--- config.mk ---
export PLATFORM = ihp-sg13g2
export DESIGN_NAME = mem_stage
export DESIGN_NICKNAME = d
export VERILOG_FILES = /design/src/rtl/mem_stage.sv
export SDC_FILE = /design/constraint.sdc
export NUM_CORES = 1
export LEC_CHECK = 0
export ABC_AREA = 0
export ABC_CLOCK_PERIOD_IN_PS = 1600
export BUFFER_PORTS_ARGS = -buffer_cell sg13g2_buf_2
export CELL_PAD_IN_SITES_DETAIL_PLACEMENT = 0
export CELL_PAD_IN_SITES_GLOBAL_PLACEMENT = 2
export CORE_MARGIN = 24
export CORE_UTILIZATION = 24
export DETAILED_ROUTE_END_ITERATION = 8
export GPL_TIMING_DRIVEN = 0
export PLACE_DENSITY = 0.94
export SKIP_LAST_GASP = 1
export SLEW_MARGIN = 20
export SYNTH_ARGS = -nofsm -noshare
export SYNTH_HDL_FRONTEND = slang
export SYNTH_SLANG_ARGS = --single-unit
--- constraint.sdc ---
create_clock -name clk -period 1.6 [get_ports clk]
set_input_delay 0.16 -clock clk [delete_from_list [all_inputs] [get_ports clk]]
set_output_delay 0.16 -clock clk [all_outputs]
set_load 0.005 [all_outputs]
--- src/rtl/mem_stage.sv ---
// mem_stage: memory stage of the five-stage pipeline.
// Issues a request/acknowledge data-memory access for loads and stores,
// stalls the front of the pipeline while the access is outstanding, aborts
// an access that stays unacknowledged for TIMEOUT cycles, and registers the
// resolved write-back triple into MEM_WB.
// Optional feature: define MEM_ALIGN_CHECK_EN to reject accesses whose
// address is not word aligned (no request, misalign_exc pulse, bubble).
module mem_stage #(
    parameter int TIMEOUT = 16   // legal range 2..255
) (
    input  logic         clk,
    input  logic         rst,
    input  logic [105:0] EX_MEM,
    output logic         dmem_req,
    output logic         dmem_we,
    output logic [31:0]  dmem_addr,
    output logic [31:0]  dmem_wdata,
    input  logic         dmem_ack,
    input  logic [31:0]  dmem_rdata,
    output logic         mem_stall,
    output logic         dmem_timeout,
    output logic         misalign_exc,
    output logic         MEM_RegWrite,
    output logic [4:0]   MEM_WriteRegister,
    output logic [31:0]  MEM_RegWriteData,
    output logic [37:0]  MEM_WB
);

    typedef enum logic [1:0] {IDLE = 2'd0, WAIT = 2'd1, ABORT = 2'd2} state_t;

    localparam logic [7:0] LAST_WAIT = 8'(TIMEOUT - 1);

    state_t      state, stateNext;
    logic [7:0]  waitCnt, waitCntNext;

    logic        memRead, memWrite, access, misalign, accessOk;
    logic [1:0]  memToReg;
    logic [31:0] aluResult, pcPlus4, wbData;

    // EX_MEM bundle fields
    assign dmem_wdata        = EX_MEM[31:0];
    assign aluResult         = EX_MEM[63:32];
    assign MEM_WriteRegister = EX_MEM[68:64];
    assign memRead           = EX_MEM[69];
    assign memWrite          = EX_MEM[70];
    assign MEM_RegWrite      = EX_MEM[71];
    assign memToReg          = EX_MEM[73:72];
    assign pcPlus4           = EX_MEM[105:74];

    assign access    = memRead | memWrite;
    assign dmem_we   = memWrite;          // store wins when both are set
    assign dmem_addr = aluResult;

`ifdef MEM_ALIGN_CHECK_EN
    assign misalign = access & (aluResult[1:0] != 2'b00);
`else
    assign misalign = 1'b0;
`endif

    assign accessOk = access & ~misalign;

    // Reset gates req combinationally so it drops the instant rst rises.
    assign dmem_req     = accessOk & ~rst & (state != ABORT);
    assign mem_stall    = dmem_req & ~dmem_ack;
    assign dmem_timeout = (state == ABORT);
    assign misalign_exc = misalign & ~rst;

    // Forwarding value never includes load data (load-use is handled in ID).
    assign MEM_RegWriteData = memToReg[1] ? pcPlus4 : aluResult;

    // Write-back data selection
    always_comb begin
        wbData = aluResult;
        case (memToReg)
            2'b00:   wbData = aluResult;
            2'b01:   wbData = dmem_rdata;
            default: wbData = pcPlus4;
        endcase
    end

    // State and wait counter registers
    always_ff @(posedge clk or posedge rst) begin
        if (rst) begin
            state   <= IDLE;
            waitCnt <= 8'd0;
        end else begin
            state   <= stateNext;
            waitCnt <= waitCntNext;
        end
    end

    // Next-state logic: track how long the current request has been pending
    always_comb begin
        stateNext   = state;
        waitCntNext = waitCnt;
        case (state)
            IDLE: begin
                if (dmem_req && !dmem_ack) begin
                    stateNext   = WAIT;
                    waitCntNext = 8'd1;
                end
            end
            WAIT: begin
                // Losing the access while waiting can only come from upstream
                // misbehaviour; fall back to IDLE rather than hang.
                if (!accessOk || dmem_ack) begin
                    stateNext   = IDLE;
                    waitCntNext = 8'd0;
                end else if (waitCnt == LAST_WAIT) begin
                    stateNext = ABORT;
                end else begin
                    waitCntNext = waitCnt + 8'd1;
                end
            end
            ABORT: begin
                stateNext   = IDLE;
                waitCntNext = 8'd0;
            end
            default: begin
                stateNext   = IDLE;
                waitCntNext = 8'd0;
            end
        endcase
    end

    // MEM_WB register: hold while stalled, bubble on abort or misalign
    always_ff @(posedge clk or posedge rst) begin
        if (rst) begin
            MEM_WB <= '0;
        end else if (state == ABORT || misalign) begin
            MEM_WB <= '0;
        end else if (!mem_stall) begin
            MEM_WB <= {MEM_RegWrite, MEM_WriteRegister, wbData};
        end
    end

endmodule

==> flow_metrics.env, run 1 <==
export IMPL_setup_tns_ns=0
export IMPL_hp_class="input port to flop"
export IMPL_worstPathCellList="buf_2 > buf_2 > buf_1 > buf_2 > buf_1 > mux2_1 > buf_2"
export IMPL_gp_congestion=0.647
export IMPL_path_max_fanout=8
export IMPL_grt_ovfl_total=0
export IMPL_finalMaxSlewViolations=0
export IMPL_muxShareOfSynthArea_pct=18.8
export IMPL_p_per_area_nw_per_um2=358
export IMPL_nWellTaps=0
export IMPL_placed_cell_area_um2=8690
export IMPL_antenna_found_initial=0
export IMPL_vdd_drop_max_mv=2.75
export IMPL_cts_tree="built"
export IMPL_areaGrowthSynthToFinish_pct=44.0
export IMPL_crit_slowest_cell="buf_1"
export IMPL_num_io_pins=286
export IMPL_post_drt_wl_per_cell_um=34.3
export IMPL_clkLatencyLatePin_ns=0.18
export IMPL_drt_iter0_markers=125
export IMPL_finalSetupViolCount=0
export IMPL_skew_ns=0.00215
export IMPL_drv_fanout=0
export IMPL_grt_max_degree=9
export IMPL_synth_compound_area_share_pct=13.6
export IMPL_ys_seq_area_share_pct=38.0
export IMPL_max_slew_margin_rel_pct=86.4
export IMPL_cp_common_cell="buf_2"
export IMPL_routed_wl_um=24200
export IMPL_post_route_period_util_pct=89.8
export IMPL_holdWs_ns=0.167
export IMPL_comb_power_share_pct=22.2
export IMPL_end_kind="primary output"
export IMPL_dr_wl_metal4_um=119
export IMPL_post_route_drc_count=0
export IMPL_vias=3770
export IMPL_status="complete, no violations"
export IMPL_yosys_register_bits=48
export IMPL_cts_buffers=9
export IMPL_cts_resized_gates=0
export IMPL_cts_hold_buf=0
export IMPL_nFillCells=1652
export IMPL_rsz0062_at_grt="false"
export IMPL_synth_distinct_cells=28
export IMPL_dieArea_um2=43500
export IMPL_synth_xor_area_share_pct=0
export IMPL_fmax_ghz=0.696
export IMPL_drive_gt1_share_pct=40.1
export IMPL_avgSynthCellArea_um2=15.0
export IMPL_power_uw=3190
export IMPL_core_um2=24800
export IMPL_swShare_pct=20.7
export IMPL_cap_viol_max_count=0
export IMPL_power_leakage_uw=1.05
export IMPL_cpLargestDelayFamily="buffers and inverters"
export IMPL_yosysWarnings=1
export IMPL_fin_area_um2=8910
export IMPL_netlist_area_um2=6190
export IMPL_layout_commonest_cell="buf_2"
export IMPL_dpl_hpwl_um=21500
export IMPL_clk_pin_slew_ns=0.03
export IMPL_crit_buf_inv=6
export IMPL_grt_pass1_wl_um=33700
export IMPL_grt_pass1_vias=4142
export IMPL_final_cell_mix="buf_2 (262), buf_1 (116), o21ai_1 (69)"
export IMPL_finalHoldViolations=0
export IMPL_final_min_clock_period_ns=1.44
export IMPL_worstPathArrival_ns=1.28
export IMPL_start_util_pct=24.9
export IMPL_cts_setup_buffers=0
export IMPL_grtUsageTotal_pct=7.31
export IMPL_antennaDiodeCount=0
export IMPL_tightestPinTransition_ns=0.341
export IMPL_cts_max_level=3
export IMPL_dr_pass1_iters=4
export IMPL_p_int_uw=2530
export IMPL_synthCells=413
export IMPL_row_count=41
export IMPL_critPathLaunchType="input port"
export IMPL_seq_power_share_pct=55.4
export IMPL_clock_sinks=48
export IMPL_layout_setup_ws_ns=0.164
export IMPL_clock_power_share_pct=22.4
export IMPL_die_x_um=209
export IMPL_nNetsFinal=848
export IMPL_metal2_length_um=13000
export IMPL_cts_root_buf="buf_8"
export IMPL_cts_buffer_depth=2
export IMPL_p_switching_uw=662
export IMPL_portBuffers=250
export IMPL_crit_required_ns=1.44
export IMPL_viasPerCell=5.35
export IMPL_route_metal3_wl_um=11100
export IMPL_drtAntennaViolNets=0
export IMPL_criticalPathCategory="input port to primary output"
export IMPL_pre_cts_ws_ns=0.0434
export IMPL_dieHeight_um=209
export IMPL_top_layer_used="Metal4"
export IMPL_synth_nets=554
export IMPL_synth_comb_area_leader="multiplexers"
export IMPL_cpPeakStageDelay_ns=0.24
export IMPL_yosys_area_share_simple_pct=15.9
## logic make-up after synthesis
family,count (synthesis)
buf+inv,104
flops,48
mux,64
simple gates,107
compound gates,89
other cells,1
## power groups by stage
stage	Clock [uW]	Combinational (uW)	Sequential, uW
final	715	708	1770
after floorplan	0	309	1780
after CTS	737	722	1770
after detailed placement	0	719	1780
after global routing	777	782	1780
after global placement	0	698	1780
## path summary, 6_finish.rpt
path / from / end / slack [ns] / cells past startpoint
setup / recovery: EX_MEM[73] / MEM_RegWriteData[9] / 0.16 / 7
hold / removal: EX_MEM[67] / MEM_WB[35]$_DFFE_PP0P_ / 0.17 / 3
setup reg to reg: state[0]$_DFFE_PP0P_ / waitCnt[4]$_DFFE_PP0P_ / 0.47 / 6
hold reg to reg: MEM_WB[10]$_DFFE_PP0P_ / MEM_WB[10]$_DFFE_PP0P_ / 0.28 / 2
max in group asynchronous: rst / MEM_WB[36]$_DFFE_PP0P_ / 0.63 / 5
min in group asynchronous: rst / waitCnt[5]$_DFFE_PP0P_ / 0.41 / 3
## per-layer routing
metal	track usage, %	up-vias
Metal5	0	-
Metal1	-	1990
Metal3	12.2	33
Metal4	0	0
Metal2	17.6	1747
## synth_stat cells, drive strengths merged
library cell	instances	share of area [%]
nand2	16	2.0
and2	4	0.59
nor4	4	0.88
or4	1	0.23
or2	4	0.62
nand3	34	5.0
a21oi	11	1.6
inv	4	0.38
tielo	1	0.12
nor2	6	0.82
nand2b	32	4.7
o21ai	69	10
mux2	64	19
buf	100	13
a221oi	3	0.70
nor3	4	0.59
a22oi	1	0.18
dfrbpq	48	38
a21o	5	1.0
and4	2	0.47
## metrics by stage
step | util [%] | instances
final | 35.9 | 705
after global routing | 35.9 | 705
after CTS | 35.8 | 705
after detailed placement | 35.0 | 696
after global placement | 34.0 | 663
after floorplan | - | 413
## state kept, by name, indices dropped and copies added, names as in the netlist
signal,count
state,2
waitCnt,8
MEM_WB,38
## worst reg2reg max path: stages, from the launching register on
cell	delay (ns)
dfrbpq_1	0.21
inv_2	0.06
or4_1	0.23
buf_4	0.10
buf_1	0.15
nor4_1	0.17
a21o_1	0.10
## layout make-up
class | instances | area (um^2) | share of cell area (%)
repair buffers | 283 | 2510 | 28.2
flip-flops and latches | 48 | 2350 | 26.4
tie cells | 1 | 7.26 | 0.0815
multi-input cells | 260 | 2990 | 33.5
inverters | 4 | 23.6 | 0.265
plain buffers | 100 | 818 | 9.19
clock buffers | 9 | 212 | 2.38
No activity file was read; power rests on OpenSTA's default activity.
==> inputs of run 2 (changes only) <==
- CELL_PAD_IN_SITES_DETAIL_PLACEMENT: 0 -> 1
- CELL_PAD_IN_SITES_GLOBAL_PLACEMENT: 2 -> 1
- CORE_UTILIZATION: 24 -> 31
==> run 2 against run 1 <==
  * Flip-flop and latch count is the same
  * Global-route usage grew 2.1 points
  * Sequential power is essentially flat
  * Total power is essentially flat
  * Cell count is the same
  * Sequential share of layout area is the same
  * Critical endpoint is now MEM_RegWriteData[28]
  * Largest power group unchanged
==> flow_metrics.env, run 2 (synthesized netlist as in run 1, its figures left out) <==
export IMPL_dpl_hpwl_um=22800
export IMPL_grt_pass1_wl_um=36700
export IMPL_routed_wl_um=25700
export IMPL_cts_hold_buf=0
export IMPL_antenna_found_initial=0
export IMPL_end_kind="primary output"
export IMPL_min_from="EX_MEM[71]"
export IMPL_nWellTaps=0
export IMPL_min_path_cells=3
export IMPL_finalHoldViolations=0
export IMPL_clk_pin_slew_ns=0.03
export IMPL_clkLatencyLatePin_ns=0.17
export IMPL_cts_resized_gates=0
export IMPL_reg2reg_depth=6
export IMPL_drtAntennaViolNets=0
export IMPL_drv_fanout=0
export IMPL_tightestPinTransition_ns=0.336
export IMPL_max_slew_margin_rel_pct=86.6
export IMPL_layout_commonest_cell="buf_2"
export IMPL_largest_register_ffs=38
export IMPL_regMostFlops="MEM_WB"
export IMPL_criticalPathCategory="input port to primary output"
export IMPL_crit_required_ns=1.44
export IMPL_viasPerCell=5.52
export IMPL_p_per_area_nw_per_um2=359
export IMPL_grt_pass1_vias=4265
export IMPL_finalSetupViolCount=0
export IMPL_fmax_ghz=0.706
export IMPL_cap_viol_max_count=0
export IMPL_fin_area_um2=8910
export IMPL_grtUsageTotal_pct=9.37
export IMPL_hp_class="input port to flop"
export IMPL_nFillCells=1461
export IMPL_drt_iter0_markers=225
export IMPL_antennaDiodeCount=0
export IMPL_grt_ovfl_total=0
export IMPL_core_um2=19200
export IMPL_cts_setup_buffers=0
export IMPL_clock_sinks=48
export IMPL_rsz0062_at_grt="false"
export IMPL_start_util_pct=32.2
export IMPL_cts_max_level=3
export IMPL_power_leakage_uw=0.625
export IMPL_num_io_pins=286
export IMPL_vias=3893
export IMPL_dieHeight_um=189
export IMPL_post_route_period_util_pct=88.5
export IMPL_place_inst=696
export IMPL_skew_ns=0.00299
export IMPL_r2r_end="waitCnt[4]$_DFFE_PP0P_"
export IMPL_top_regs="MEM_WB: 38 flops, waitCnt: 8 flops, state: 2 flops"
export IMPL_pre_cts_ws_ns=0.0590
export IMPL_worstPathArrival_ns=1.26
export IMPL_nNetsFinal=848
export IMPL_dr_pass1_iters=4
export IMPL_final_cell_mix="buf_2 (262), buf_1 (116), o21ai_1 (69)"
export IMPL_grt_max_degree=9
export IMPL_post_route_drc_count=0
export IMPL_reg2reg_from="state[0]$_DFFE_PP0P_"
export IMPL_cts_buffer_depth=2
export IMPL_gp_congestion=0.626
export IMPL_areaGrowthSynthToFinish_pct=44.0
export IMPL_portBuffers=250
export IMPL_vdd_drop_max_mv=4.22
export IMPL_die_x_um=189
export IMPL_row_count=36
export IMPL_fin_cells=705
export IMPL_setup_tns_ns=0
export IMPL_critPathLaunchType="input port"
export IMPL_cts_root_buf="buf_8"
export IMPL_cts_tree="built"
export IMPL_hold_end="MEM_WB[37]$_DFFE_PP0P_"
export IMPL_finalMaxSlewViolations=0
export IMPL_final_min_clock_period_ns=1.42
export IMPL_drive_gt1_share_pct=40.1
export IMPL_status="complete, no violations"
export IMPL_post_drt_wl_per_cell_um=36.5
export IMPL_dieArea_um2=35800
export IMPL_r2r_slack_ns=0.39
export IMPL_layout_setup_ws_ns=0.184
export IMPL_placed_cell_area_um2=8690
export IMPL_path_max_fanout=8
export IMPL_cts_buffers=9
## run 2: how the worst max path moves through the flow
stage	start	end	slack, ns	cells after the start
2_1_floorplan	rst	MEM_WB[0]$_DFFE_PP0P_	0.39	1
3_3_place_gp	rst	MEM_WB[24]$_DFFE_PP0P_	0.009	2
3_5_place_dp	EX_MEM[73]	MEM_RegWriteData[3]	0.06	7
4_1_cts	EX_MEM[73]	MEM_RegWriteData[3]	0.05	7
5_1_grt	EX_MEM[73]	MEM_RegWriteData[28]	0.06	7
6_report	EX_MEM[73]	MEM_RegWriteData[28]	0.18	7
## run 2: layout make-up
class	count	area, um^2	area share, %
Buffer	100	818	9.19
Timing Repair Buffer	283	2510	28.2
Multi-Input combinational cell	260	2990	33.5
Sequential cell	48	2350	26.4
Inverter	4	23.6	0.265
Clock buffer	9	212	2.38
Tie cell	1	7.26	0.0815
## run 2: critical path: stages
cell    delay (ns)
buf_2         0.09
buf_2         0.10
buf_1         0.20
buf_2         0.16
buf_1         0.23
mux2_1        0.22
buf_2         0.09
## run 2: metrics by stage
stage	utilization [%]	hold WS, ns	power [uW]
global route	46.4	0.162	3330
CTS	46.4	0.162	3220
detailed placement	45.3	0.280	2520
floorplan	-	0.270	2090
finish	46.4	0.172	3190
global placement	44.0	0.276	2460
## run 2: per-layer routing
metal,routed length [um],track usage (%)
Metal2,15000,25.6
Metal5,0,0
Metal4,275,0
Metal3,10400,13.3
## run 2: report_power, final
part | internal [uW] | total, uW | switching (uW)
Sequential | 1730 | 1770 | 41.8
Clock | 413 | 701 | 287
Combinational | 385 | 721 | 336
Total | 2530 | 3190 | 665
==> inputs of run 3 (changes only) <==
--- a/config.mk
+++ b/config.mk
@@ -15,5 +15,5 @@
 export DETAILED_ROUTE_END_ITERATION = 8
 export GPL_TIMING_DRIVEN = 0
-export PLACE_DENSITY = 0.94
+export PLACE_DENSITY = 0.92
 export SKIP_LAST_GASP = 1
 export SLEW_MARGIN = 20
==> constraint.sdc (replaced) <==
create_clock -name clk -period 1.6 [get_ports clk]
set_input_delay 0.08 -clock clk [delete_from_list [all_inputs] [get_ports clk]]
set_output_delay 0.08 -clock clk [all_outputs]
set_load 0.005 [all_outputs]
==> run 3 against run 2 <==
  * Critical path depth is the same
  * Via count is 2.7% higher
  * Combinational power barely moved
  * Count of clock-buffer cells in the layout unchanged
  * Routed wire length grew 0.64%
  * Sequential power is essentially flat
  * First-iteration DRC count down 6.7%
  * Critical endpoint is now MEM_RegWriteData[3]
==> flow_metrics.env, run 3 (synthesized netlist as in run 1, its figures left out) <==
export IMPL_status="complete, no violations"
export IMPL_seq_power_share_pct=55.2
export IMPL_worstPathArrival_ns=1.26
export IMPL_nNetsFinal=850
export IMPL_critPathLaunchType="input port"
export IMPL_p_int_uw=2530
export IMPL_final_min_clock_period_ns=1.34
export IMPL_die_x_um=189
export IMPL_r2r_slack_ns=0.45
export IMPL_cts_root_buf="buf_8"
export IMPL_multi_input_comb_area_um2=2990
export IMPL_rsz0062_at_grt="false"
export IMPL_hp_class="input port to flop"
export IMPL_min_path_cells=3
export IMPL_max_slew_margin_rel_pct=85.3
export IMPL_routed_wl_um=25900
export IMPL_power_leakage_uw=0.626
export IMPL_p_per_area_nw_per_um2=360
export IMPL_swShare_pct=21.2
export IMPL_core_um2=19200
export IMPL_finalHoldViolations=0
export IMPL_grt_max_degree=9
export IMPL_post_route_period_util_pct=84.0
export IMPL_start_util_pct=32.2
export IMPL_fin_util_pct=46.5
export IMPL_clk_pin_slew_ns=0.03
export IMPL_largest_register_ffs=38
export IMPL_end_kind="primary output"
export IMPL_row_count=36
export IMPL_cts_setup_buffers=0
export IMPL_placed_cell_area_um2=8710
export IMPL_nFillCells=1445
export IMPL_drv_fanout=0
export IMPL_tightestPinTransition_ns=0.369
export IMPL_reg2reg_depth=6
export IMPL_register_area_um2=2350
export IMPL_num_io_pins=286
export IMPL_fmax_ghz=0.744
export IMPL_drive_gt1_share_pct=39.9
export IMPL_p_switching_uw=680
export IMPL_cap_viol_max_count=0
export IMPL_vdd_drop_max_mv=4.75
export IMPL_cts_hold_buf=0
export IMPL_hold_end="MEM_WB[32]$_DFFE_PP0P_"
export IMPL_antennaDiodeCount=0
export IMPL_drtAntennaViolNets=0
export IMPL_nWellTaps=0
export IMPL_comb_power_share_pct=22.5
export IMPL_drt_iter0_markers=210
export IMPL_gp_congestion=0.631
export IMPL_final_cell_mix="buf_2 (261), buf_1 (119), o21ai_1 (69)"
export IMPL_reg2reg_from="state[0]$_DFFE_PP0P_"
export IMPL_top_regs="MEM_WB: 38 flops, waitCnt: 8 flops, state: 2 flops"
export IMPL_crit_required_ns=1.52
export IMPL_grt_pass1_vias=4375
export IMPL_vias=3999
export IMPL_areaGrowthSynthToFinish_pct=44.2
export IMPL_cts_buffers=9
export IMPL_min_from="EX_MEM[64]"
export IMPL_regMostFlops="MEM_WB"
export IMPL_dieArea_um2=35800
export IMPL_grt_ovfl_total=0
export IMPL_finalSetupViolCount=0
export IMPL_criticalPathCategory="input port to primary output"
export IMPL_grt_pass1_wl_um=37000
export IMPL_grtUsageTotal_pct=9.44
export IMPL_clock_power_share_pct=22.3
export IMPL_viasPerCell=5.66
export IMPL_cts_tree="built"
export IMPL_dpl_hpwl_um=22800
export IMPL_finalMaxSlewViolations=0
export IMPL_post_drt_wl_per_cell_um=36.6
export IMPL_cts_buffer_depth=2
export IMPL_cts_resized_gates=0
export IMPL_fin_area_um2=8920
export IMPL_portBuffers=250
export IMPL_layout_commonest_cell="buf_2"
export IMPL_cts_max_level=3
export IMPL_clock_sinks=48
export IMPL_dieHeight_um=189
export IMPL_holdWs_ns=0.0922
export IMPL_post_route_drc_count=0
export IMPL_r2r_end="waitCnt[4]$_DFFE_PP0P_"
export IMPL_clkLatencyLatePin_ns=0.17
export IMPL_setup_tns_ns=0
export IMPL_skew_ns=0.00497
export IMPL_dr_pass1_iters=4
export IMPL_path_max_fanout=8
export IMPL_antenna_found_initial=0
-- run 3: cell count changes in the layout (fill, tap and decap cells not counted), sizes merged --
cell,before,now
buf,392,394
-- run 3: final cells by class --
cell class / instances / area share (%)
Buffer: 100 / 9.17
Clock buffer: 9 / 2.38
Inverter: 4 / 0.264
Multi-Input combinational cell: 260 / 33.5
Sequential cell: 48 / 26.4
Tie cell: 1 / 0.0814
Timing Repair Buffer: 285 / 28.3
-- run 3: worst max-delay path by stage --
stage	from	endpoint	slack, ns
final	EX_MEM[73]	MEM_RegWriteData[3]	0.26
after global routing	EX_MEM[73]	MEM_RegWriteData[5]	0.15
after CTS	EX_MEM[73]	MEM_RegWriteData[3]	0.23
after detailed placement	EX_MEM[70]	MEM_WB[13]$_DFFE_PP0P_	0.15
after global placement	rst	MEM_WB[15]$_DFFE_PP0P_	0.09
after floorplan	rst	MEM_WB[0]$_DFFE_PP0P_	0.47
-- run 3: stage by stage --
step | cells | power [uW] | worst slack, ns
after floorplan | 413 | 2090 | 0.473
after global placement | 663 | 2460 | 0.0864
after detailed placement | 698 | 2520 | 0.148
after CTS | 707 | 3230 | 0.225
after global routing | 707 | 3330 | 0.148
final | 707 | 3210 | 0.256
-- run 3: metal layers --
| metal | wire length (um) | vias up | GRT usage, % |
|---|---|---|---|
| Metal3 | 10600 | 66 | 13.7 |
| Metal2 | 14700 | 1934 | 25.4 |
| Metal5 | 0 | - | 0 |
| Metal4 | 565 | 0 | 0 |
| Metal1 | - | 1999 | - |
-- run 3: worst max-delay path: stages --
cell and delay (ns):
buf_2 0.09, buf_2 0.11, buf_1 0.20, buf_2 0.17, buf_1 0.29, mux2_1 0.24, buf_2 0.09
-- run 3: power groups by stage --
stage / Combinational, uW / Clock [uW] / Sequential, uW
finish: 722 / 716 / 1770
global route: 793 / 759 / 1780
CTS: 733 / 721 / 1770
detailed placement: 730 / 0 / 1790
global placement: 681 / 0 / 1780
floorplan: 309 / 0 / 1780
